<file path="src/rtl/ram_cmd_arbiter.sv">
// Two-requester round-robin arbiter that serialises single RAM transactions
// into {cmd, payload} command strobes and returns one response pulse per request.
module ram_cmd_arbiter #(
  parameter int RD_TIMEOUT = 4
) (
  input  logic        clk,
  input  logic        rst_n,
  input  logic [1:0]  req_valid,
  output logic [1:0]  req_ready,
  input  logic [1:0]  req_we,
  input  logic [15:0] req_addr,
  input  logic [15:0] req_wdata,
  output logic [1:0]  rsp_valid,
  output logic [7:0]  rsp_rdata,
  output logic        rsp_err,
  output logic [9:0]  ram_din,
  output logic        ram_rx_valid,
  input  logic [7:0]  ram_dout,
  input  logic        ram_tx_valid
);

  typedef enum logic [2:0] {IDLE, CMD_A, CMD_D, WAIT_RD, RESP} state_t;

  localparam logic [3:0] CNT_LAST = 4'(RD_TIMEOUT - 1);

  state_t      state_q, state_d;
  logic        grant_q, grant_d;
  logic        last_grant_q, last_grant_d;
  logic        we_q, we_d;
  logic [7:0]  addr_q, addr_d;
  logic [7:0]  wdata_q, wdata_d;
  logic [3:0]  cnt_q, cnt_d;
  logic [1:0]  rsp_valid_q, rsp_valid_d;
  logic [7:0]  rsp_rdata_q, rsp_rdata_d;
  logic        rsp_err_q, rsp_err_d;
  logic [9:0]  ram_din_q, ram_din_d;
  logic        ram_rx_valid_q, ram_rx_valid_d;

  logic        grant_any;
  logic        grant_sel;
  logic        sel_we;
  logic [7:0]  sel_addr;

  // On a tie the requester that did not win last time is chosen.
  assign grant_any = |req_valid;
  assign grant_sel = (&req_valid) ? ~last_grant_q : req_valid[1];
  assign sel_we    = grant_sel ? req_we[1] : req_we[0];
  assign sel_addr  = grant_sel ? req_addr[15:8] : req_addr[7:0];

  assign req_ready = (state_q == IDLE && rst_n && grant_any) ?
                     (grant_sel ? 2'b10 : 2'b01) : 2'b00;

  always_comb begin
    state_d        = state_q;
    grant_d        = grant_q;
    last_grant_d   = last_grant_q;
    we_d           = we_q;
    addr_d         = addr_q;
    wdata_d        = wdata_q;
    cnt_d          = cnt_q;
    rsp_valid_d    = 2'b00;
    rsp_rdata_d    = rsp_rdata_q;
    rsp_err_d      = rsp_err_q;
    ram_din_d      = ram_din_q;
    ram_rx_valid_d = 1'b0;
    case (state_q)
      IDLE: begin
        if (grant_any) begin
          grant_d        = grant_sel;
          we_d           = sel_we;
          addr_d         = sel_addr;
          wdata_d        = grant_sel ? req_wdata[15:8] : req_wdata[7:0];
          ram_rx_valid_d = 1'b1;
          ram_din_d      = {(sel_we ? 2'b00 : 2'b10), sel_addr};
          state_d        = CMD_A;
        end
      end
      CMD_A: begin
        ram_rx_valid_d = 1'b1;
        ram_din_d      = {(we_q ? 2'b01 : 2'b11), (we_q ? wdata_q : 8'h00)};
        state_d        = CMD_D;
      end
      CMD_D: begin
        if (we_q) begin
          rsp_valid_d = grant_q ? 2'b10 : 2'b01;
          rsp_rdata_d = 8'h00;
          rsp_err_d   = 1'b0;
          state_d     = RESP;
        end else begin
          cnt_d   = 4'd0;
          state_d = WAIT_RD;
        end
      end
      WAIT_RD: begin
        // The rd-addr strobe cleared any stale valid, so a high level here is fresh.
        if (ram_tx_valid) begin
          rsp_valid_d = grant_q ? 2'b10 : 2'b01;
          rsp_rdata_d = ram_dout;
          rsp_err_d   = 1'b0;
          state_d     = RESP;
        end else if (cnt_q == CNT_LAST) begin
          rsp_valid_d = grant_q ? 2'b10 : 2'b01;
          rsp_rdata_d = 8'h00;
          rsp_err_d   = 1'b1;
          state_d     = RESP;
        end else begin
          cnt_d = cnt_q + 4'd1;
        end
      end
      RESP: begin
        last_grant_d = grant_q;
        state_d      = IDLE;
      end
      default: state_d = IDLE;
    endcase
  end

  always_ff @(posedge clk) begin
    if (!rst_n) begin
      state_q        <= IDLE;
      grant_q        <= 1'b0;
      last_grant_q   <= 1'b1;
      we_q           <= 1'b0;
      addr_q         <= 8'h00;
      wdata_q        <= 8'h00;
      cnt_q          <= 4'd0;
      rsp_valid_q    <= 2'b00;
      rsp_rdata_q    <= 8'h00;
      rsp_err_q      <= 1'b0;
      ram_din_q      <= 10'h000;
      ram_rx_valid_q <= 1'b0;
    end else begin
      state_q        <= state_d;
      grant_q        <= grant_d;
      last_grant_q   <= last_grant_d;
      we_q           <= we_d;
      addr_q         <= addr_d;
      wdata_q        <= wdata_d;
      cnt_q          <= cnt_d;
      rsp_valid_q    <= rsp_valid_d;
      rsp_rdata_q    <= rsp_rdata_d;
      rsp_err_q      <= rsp_err_d;
      ram_din_q      <= ram_din_d;
      ram_rx_valid_q <= ram_rx_valid_d;
    end
  end

  assign rsp_valid    = rsp_valid_q;
  assign rsp_rdata    = rsp_rdata_q;
  assign rsp_err      = rsp_err_q;
  assign ram_din      = ram_din_q;
  assign ram_rx_valid = ram_rx_valid_q;

endmodule
</file>
<file path="config.mk">
export PLATFORM = ihp-sg13g2
export DESIGN_NAME = ram_cmd_arbiter
export DESIGN_NICKNAME = d
export VERILOG_FILES = /design/src/rtl/ram_cmd_arbiter.sv
export SDC_FILE = /design/constraint.sdc
export NUM_CORES = 1
export LEC_CHECK = 0
export BUFFER_PORTS_ARGS = -buffer_cell sg13g2_buf_2
export CAP_MARGIN = 20
export CORE_ASPECT_RATIO = 0.5
export CORE_MARGIN = 20
export CORE_UTILIZATION = 35
export DETAILED_ROUTE_END_ITERATION = 8
export PLACE_DENSITY = 0.62
export RECOVER_POWER = 50
export SLEW_MARGIN = 10
export SYNTH_ARGS = -nofsm -noshare
export SYNTH_HDL_FRONTEND = slang
export SYNTH_SLANG_ARGS = --single-unit
</file>
<file path="constraint.sdc">
create_clock -name clk -period 2.3 [get_ports clk]
set_input_delay 0.46 -clock clk [delete_from_list [all_inputs] [get_ports clk]]
set_output_delay 0.46 -clock clk [all_outputs]
set_load 0.02 [all_outputs]
</file>
==> results.ini, run 1 <==
[floorplanning]
start_util_pct = 37.0
dieArea_sq_mm = 0.0221
die_h_um = 116
ioPinCount = 71
coreArea_sq_mm = 0.0108
die_x_um = 191
fp-row-count = 19
nWellTaps = 0

[route]
postRouteAntennaNets = 0
drt_wl_total_um = 8620
drt_iter0_drc = 96
avgRoutedWirePerCell_um = 23.6
drc = 0
routed_via_density = 5.37
vias = 1965
dr.pass1.iters = 4

[place]
gp_congestion = 0.536
dp_hpwl_um = 7040
io_buffers = 70
place_ws_ns = 0.695

[global_routing]
grt_max_degree = 9
grt_pass1_vias = 2124
grt_overflow = 0
grt.total_usage_pct = 5.36
antenna_found_initial = 0
grt_pass1_wl_um = 13600

[critical_path]
cp_max_fo = 8
setup.worst_path.class = in -> out
startpoint_type = primary input
arrival_ns = 1.37
required_ns = 1.84
worstSetupEndpointType = primary output

[clocking]
hold_buffers = 0
cts_max_level = 3
cts_resized = 0
clock-sinks = 40
cts_tree = done
clock_latency_ns = 0.17
clkSlewWorstSetupHoldPaths_ns = 0.03
post-cts-setup-buffers = 0
root_buffer = buf_8
clockBufferDepth = 2
cts_inserted_buffers = 9

[sta]
slew_headroom_pct = 82.6
fin_crit_sh_pct = 79.6
period_needed_ns = 1.83
drv_fanout = 0
rsz0062_at_grt = no
fin_tns_setup_ns = 0
fmax_mhz = 546
setup_ws_ns = 0.469
setup_viol = 0
drv_slew = 0
clock-skew-final_ns = 0.00133
tightest_slew_ns = 0.436
hold_violations = 0

[synthesis]
seq_area_frac_synth_pct = 49.0
yosys.cell_types.count = 30
syn_area_sq_mm = 0.00400
yosys_warnings = 1
ys_ff_latch = 40
synth.avg_cell_area_sq_um = 16.3
synthCells = 245

[final_layout]
nFillCells = 694
drive_above_1_share_pct = 16.9
syn2layout_area_growth_pct = 23.8
final_nets = 415
antenna_cells = 0

[run_status]
outcome = complete, no violations

[power_and_ir_drop]
swShare_pct = 22.5
p_leak_nw = 382
seqPwrFrac_pct = 57.6
power_density_mw_per_mm2 = 386
power.clock.fraction_pct = 24.5
internal-power_w = 0.00148
p_sw_w = 0.000429
vdd_drop_max_uv = 3660
share_comb_of_total_power_pct = 17.9

[hold_path]
hp-class = reg -> reg

[run]
maxCapViolCount = 0

worst max-delay path, cell delays in order:
cell	delay [ns]
buf_1	0.14
nor2_1	0.07
nor4_1	0.35
nand2_1	0.15
nor2_1	0.08
buf_2	0.12
power groups by stage:
stage	sequential [W]	combinational, W	clock, W
6_report	0.00110	0.000343	0.000468
5_1_grt	0.00111	0.000384	0.000511
4_1_cts	0.00110	0.000358	0.000480
3_5_place_dp	0.00111	0.000355	0
3_3_place_gp	0.00111	0.000351	0
2_1_floorplan	0.00113	0.000250	0
cells in the mapped netlist (all sizes together):
library cell / count / area share, %
nand3b: 11 / 3.5
a22oi: 2 / 0.54
nand2: 24 / 4.4
nor3: 8 / 2.2
a21oi: 42 / 9.7
inv: 9 / 1.2
a21o: 10 / 3.2
mux2: 1 / 0.45
or4: 1 / 0.41
nand3: 21 / 4.8
and2: 4 / 0.91
nor2: 11 / 2.1
buf: 16 / 6.4
nor4: 2 / 1.1
or3: 2 / 0.68
o21ai: 29 / 6.6
nand2b: 3 / 0.82
dfrbpq: 40 / 49
nor2b: 6 / 1.4
tiehi: 1 / 0.18
a221oi: 1 / 0.36
nand4: 1 / 0.27
metrics by stage:
stage	area, sq um	util [%]	total power (W)	hold WS (ns)	instances
after global routing	4950	45.8	0.00200	0.295	366
final	4950	45.8	0.00191	0.279	366
after detailed placement	4800	44.3	0.00146	0.275	357
after global placement	4800	44.3	0.00146	0.275	357
after floorplan	4280	-	0.00138	0.250	284
after CTS	5010	46.3	0.00194	0.287	366
kinds of logic (layout without fill, tap and decap cells):
kind of cell,after synthesis,count (layout),share of synthesized area (%)
buffers and inverters,25,107,7.66
flip-flops,40,40,49.0
AO/OA/AOI/OAI,84,84,20.3
AND/OR/NAND/NOR,94,94,22.4
other,1,40,0.181
multiplexers,1,1,0.454
layout by cell type (no fill, tap or decap), types with 2 or more instances in the layout:
master	count
buf_2	46
buf_1	43
a21oi_1	41
dfrbpq_1	40
tiehi	40
o21ai_1	29
nand2_1	24
nand3_1	21
nor2_1	11
nand3b_1	11
a21o_1	10
inv_1	9
buf_8	9
nor2b_1	6
nor3_1	6
and2_1	4
nor3_2	2
a22oi_1	2
nand2b_1	2
sequential cells by signal (all words and copies together) (netlist names):
signal        flops
we_q              1
rsp_rdata         8
last_grant_q      1
ram_din          10
wdata_q           8
ram_rx_valid      1
rsp_err           1
cnt_q             4
rsp_valid         2
state_q           3
grant_q           1
routing by layer:
metal	GRT usage, %	routed length, um
Metal2	13.9	4990
Metal3	8.18	3550
Metal4	0	87
Metal5	0	0
worst paths after layout:
kind	startpoint	to	slack [ns]	depth (start not counted)
min reg2reg	rsp_err$_SDFFE_PN0P_	rsp_err$_SDFFE_PN0P_	0.28	2
max reg2reg	state_q[0]$_SDFFE_PN0P_	cnt_q[0]$_SDFFE_PN0P_	0.95	5
min	rsp_err$_SDFFE_PN0P_	rsp_err$_SDFFE_PN0P_	0.28	2
max	req_valid[1]	req_ready[1]	0.47	6
area by class of cell:
class	count	area, sq um	area share (%)
repair buffers	89	729	14.7
flip-flops and latches	40	1960	39.6
inverters	9	49.0	0.989
multi-input cells	179	1710	34.6
tie cells	40	290	5.86
clock buffers	9	212	4.29
Note: power is estimated with default switching activity, not from simulation.
==> run 2: changes to the inputs <==
- ABC_AREA: default -> 1
- PLACE_DENSITY: 0.62 -> 0.65
- clock period: 2.3 -> 1.6 ns (I/O delays scaled with it)
==> results.ini, run 2 <==
[clocking]
cts_inserted_buffers = 9  ; unchanged
post-cts-setup-buffers = 0  ; unchanged
clock-sinks = 40  ; unchanged
clock_latency_ns = 0.17  ; about the same
root_buffer = buf_8  ; unchanged
cts_tree = done  ; unchanged
clkSlewWorstSetupHoldPaths_ns = 0.03  ; about the same
cts_resized = 0  ; unchanged
cts_max_level = 3  ; unchanged
hold_buffers = 0  ; unchanged
clockBufferDepth = 2  ; unchanged

[critical_path]
r2r_slack_ns = 0.34  ; was 0.95 ns
worstSetupEndpointType = primary output  ; unchanged
arrival_ns = 0.95  ; was 1.37 ns
cp_max_fo = 5  ; was 8
startpoint_type = register  ; was primary input
ff2ff_path_depth = 8  ; was 5
setup.worst_path.class = reg -> out  ; was in -> out
rr_startpoint = state_q[2]$_SDFFE_PN0P_  ; was state_q[0]$_SDFFE_PN0P_
required_ns = 1.28  ; was 1.84 ns
rr_endpoint = rsp_rdata[5]$_SDFFE_PN0P_  ; was cnt_q[0]$_SDFFE_PN0P_

[global_routing]
grt_overflow = 0  ; unchanged
grt_pass1_wl_um = 12600  ; was 13600 um
grt_pass1_vias = 2069  ; was 2124
antenna_found_initial = 0  ; unchanged
grt_max_degree = 9  ; unchanged
grt.total_usage_pct = 5.29  ; was 5.36%

[final_layout]
drive_above_1_share_pct = 17.7  ; was 16.9%
largest_reg_flops = 10  ; unchanged
fin_util_pct = 49.1  ; was 45.8%
antenna_cells = 0  ; unchanged
instances_no_fill = 378  ; was 366
mostFrequentLayoutCells = buf_2, a21oi_1, buf_1, dfrbpq_1, tiehi  ; was buf_2, buf_1, a21oi_1, dfrbpq_1, tiehi
final_common_cell = buf_2  ; unchanged
syn2layout_area_growth_pct = 29.7  ; was 23.8%
final_nets = 427  ; was 415

[sta]
clock-skew-final_ns = 0.00277  ; was 0.00133 ns
fmax_mhz = 789
drv_slew = 0  ; unchanged
hold_violations = 0  ; unchanged
setup_viol = 0  ; unchanged
period_needed_ns = 1.27
rsz0062_at_grt = no  ; unchanged
slew_headroom_pct = 87.4  ; was 82.6%
tightest_slew_ns = 0.316  ; was 0.436 ns
fin_tns_setup_ns = 0  ; unchanged
fin_crit_sh_pct = 79.2
drv_fanout = 0  ; unchanged

[synthesis]
synth_common_cells = a21oi_1, dfrbpq_1, nand2_1  ; was a21oi_1, dfrbpq_1, o21ai_1
synth_top_area_share_pct = 52.0  ; was 49.0%
synthCells = 252  ; was 245
synth_ff_type = dfrbpq_1  ; unchanged
yosys_warnings = 1  ; unchanged
synth_area_leaders = dfrbpq_1, a21oi_1, nand2_1  ; was dfrbpq_1, a21oi_1, o21ai_1
yosysMostFrequentCell = a21oi_1  ; unchanged
yosys.area.top_type = dfrbpq_1  ; unchanged
synth.avg_cell_area_sq_um = 15.0  ; was 16.3 sq um
seq_area_frac_synth_pct = 52.0  ; was 49.0%
yosys.cell_types.count = 21  ; was 30
syn_area_sq_mm = 0.00377  ; was 0.00400 sq mm
ys_ff_latch = 40  ; unchanged

[run_status]
outcome = complete, no violations  ; unchanged

[route]
metal4_length_um = 41  ; was 87 um
wl_metal3_um = 3230  ; was 3550 um
drt_iter0_drc = 53  ; was 96
avgRoutedWirePerCell_um = 20.9  ; was 23.6 um
routed_via_density = 4.96  ; was 5.37
postRouteAntennaNets = 0  ; unchanged
drt_wl_total_um = 7900  ; was 8620 um
drc = 0  ; unchanged
vias = 1874  ; was 1965
metal2Wirelength_um = 4630  ; was 4990 um
dr.pass1.iters = 4  ; unchanged

[floorplanning]
fp-row-count = 18  ; was 19
die_x_um = 187  ; was 191 um
nWellTaps = 0  ; unchanged
ioPinCount = 71  ; unchanged
start_util_pct = 37.8  ; was 37.0%
die_h_um = 113  ; was 116 um
coreArea_sq_mm = 0.00996  ; was 0.0108 sq mm
dieArea_sq_mm = 0.0212  ; was 0.0221 sq mm

[power_and_ir_drop]
power_density_mw_per_mm2 = 630  ; was 386 mW/mm^2
p_leak_nw = 328  ; was 382 nW
vdd_drop_max_uv = 4670  ; was 3660 uV

[hold_path]
holdPathEnd = rsp_valid[0]$_SDFF_PN0_  ; was rsp_err$_SDFFE_PN0P_
hp-start = grant_q$_SDFFE_PN0P_  ; was rsp_err$_SDFFE_PN0P_
hold_depth = 1  ; was 2
hp-class = reg -> reg  ; unchanged

[place]
io_buffers = 70  ; unchanged
dp.cells = 369  ; was 357
dp_hpwl_um = 6540  ; was 7040 um
gp_congestion = 0.517  ; was 0.536

[run]
maxCapViolCount = 0  ; unchanged

run 2: cell types whose count changed in the layout (fill, tap and decap cells not counted), moves of 8 or more:
cell,change
nand2b_1,+17
a21o_1,-9
inv_1,+8
nand2_1,+11
nand3b_1,-10
o21ai_1,-8
run 2: power breakdown:
| part | switching (W) | total, W | internal (W) |
|---|---|---|---|
| combinational | 0.000445 | 0.000708 | 0.000262 |
| sequential | 0.0000729 | 0.00171 | 0.00164 |
| clock | 0.000247 | 0.000659 | 0.000412 |
| total | 0.000765 | 0.00308 | 0.00231 |
run 2: through the flow:
step	power [W]	cell area [sq um]	hold slack, ns	setup slack [ns]
after floorplan	0.00220	4050	0.249	0.393
after global placement	0.00246	4730	0.266	0.305
after detailed placement	0.00247	4730	0.272	0.266
after CTS	0.00314	4940	0.282	0.327
after global routing	0.00324	4890	0.305	0.188
final	0.00308	4890	0.282	0.333
run 2: kinds of logic (layout without fill, tap and decap cells):
logic type      after synthesis  count (layout)  synth area share [%]
simple gates                117             117                  26.5
compound gates               65              65                  15.7
flops                        40              40                  52.0
buf+inv                      28             115                  5.15
other cells                   1              40                 0.193
xor+xnor                      1               1                 0.385
run 2: worst max-delay path by stage:
stage / startpoint / endpoint / slack, ns / depth (start not counted)
2_1_floorplan: req_valid[0] / req_ready[0] / 0.39 / 5
3_3_place_gp: req_valid[1] / ram_din[4]$_SDFFE_PN0P_ / 0.30 / 10
3_5_place_dp: req_valid[0] / ram_din[9]$_SDFFE_PN0P_ / 0.27 / 9
4_1_cts: state_q[2]$_SDFFE_PN0P_ / req_ready[1] / 0.33 / 6
5_1_grt: state_q[2]$_SDFFE_PN0P_ / rsp_rdata[3]$_SDFFE_PN0P_ / 0.19 / 8
6_report: state_q[0]$_SDFFE_PN0P_ / req_ready[1] / 0.33 / 6
run 2: layout make-up:
class / instances / area [sq um]
Multi-Input combinational cell: 183 / 1600
Clock buffer: 9 / 212
Timing Repair Buffer: 89 / 731
Inverter: 17 / 92.5
Sequential cell: 40 / 1960
Tie cell: 40 / 290
Fill cell: 656 / 5070
run 2: metal layers:
| layer | vias to the layer above | part of all wire (%) | global-route usage, % |
|---|---|---|---|
| Metal5 | - | 0 | 0 |
| Metal4 | 0 | 0.52 | 0 |
| Metal3 | 13 | 41 | 7.98 |
| Metal2 | 783 | 59 | 13.9 |
| Metal1 | 1078 | - | - |
run 2: critical path, cell delays in order, from the launching register on:
cell	delay, ns
dfrbpq_1	0.20
inv_1	0.11
nand3_1	0.12
inv_1	0.07
nand2_1	0.10
nor2_1	0.08
buf_2	0.11
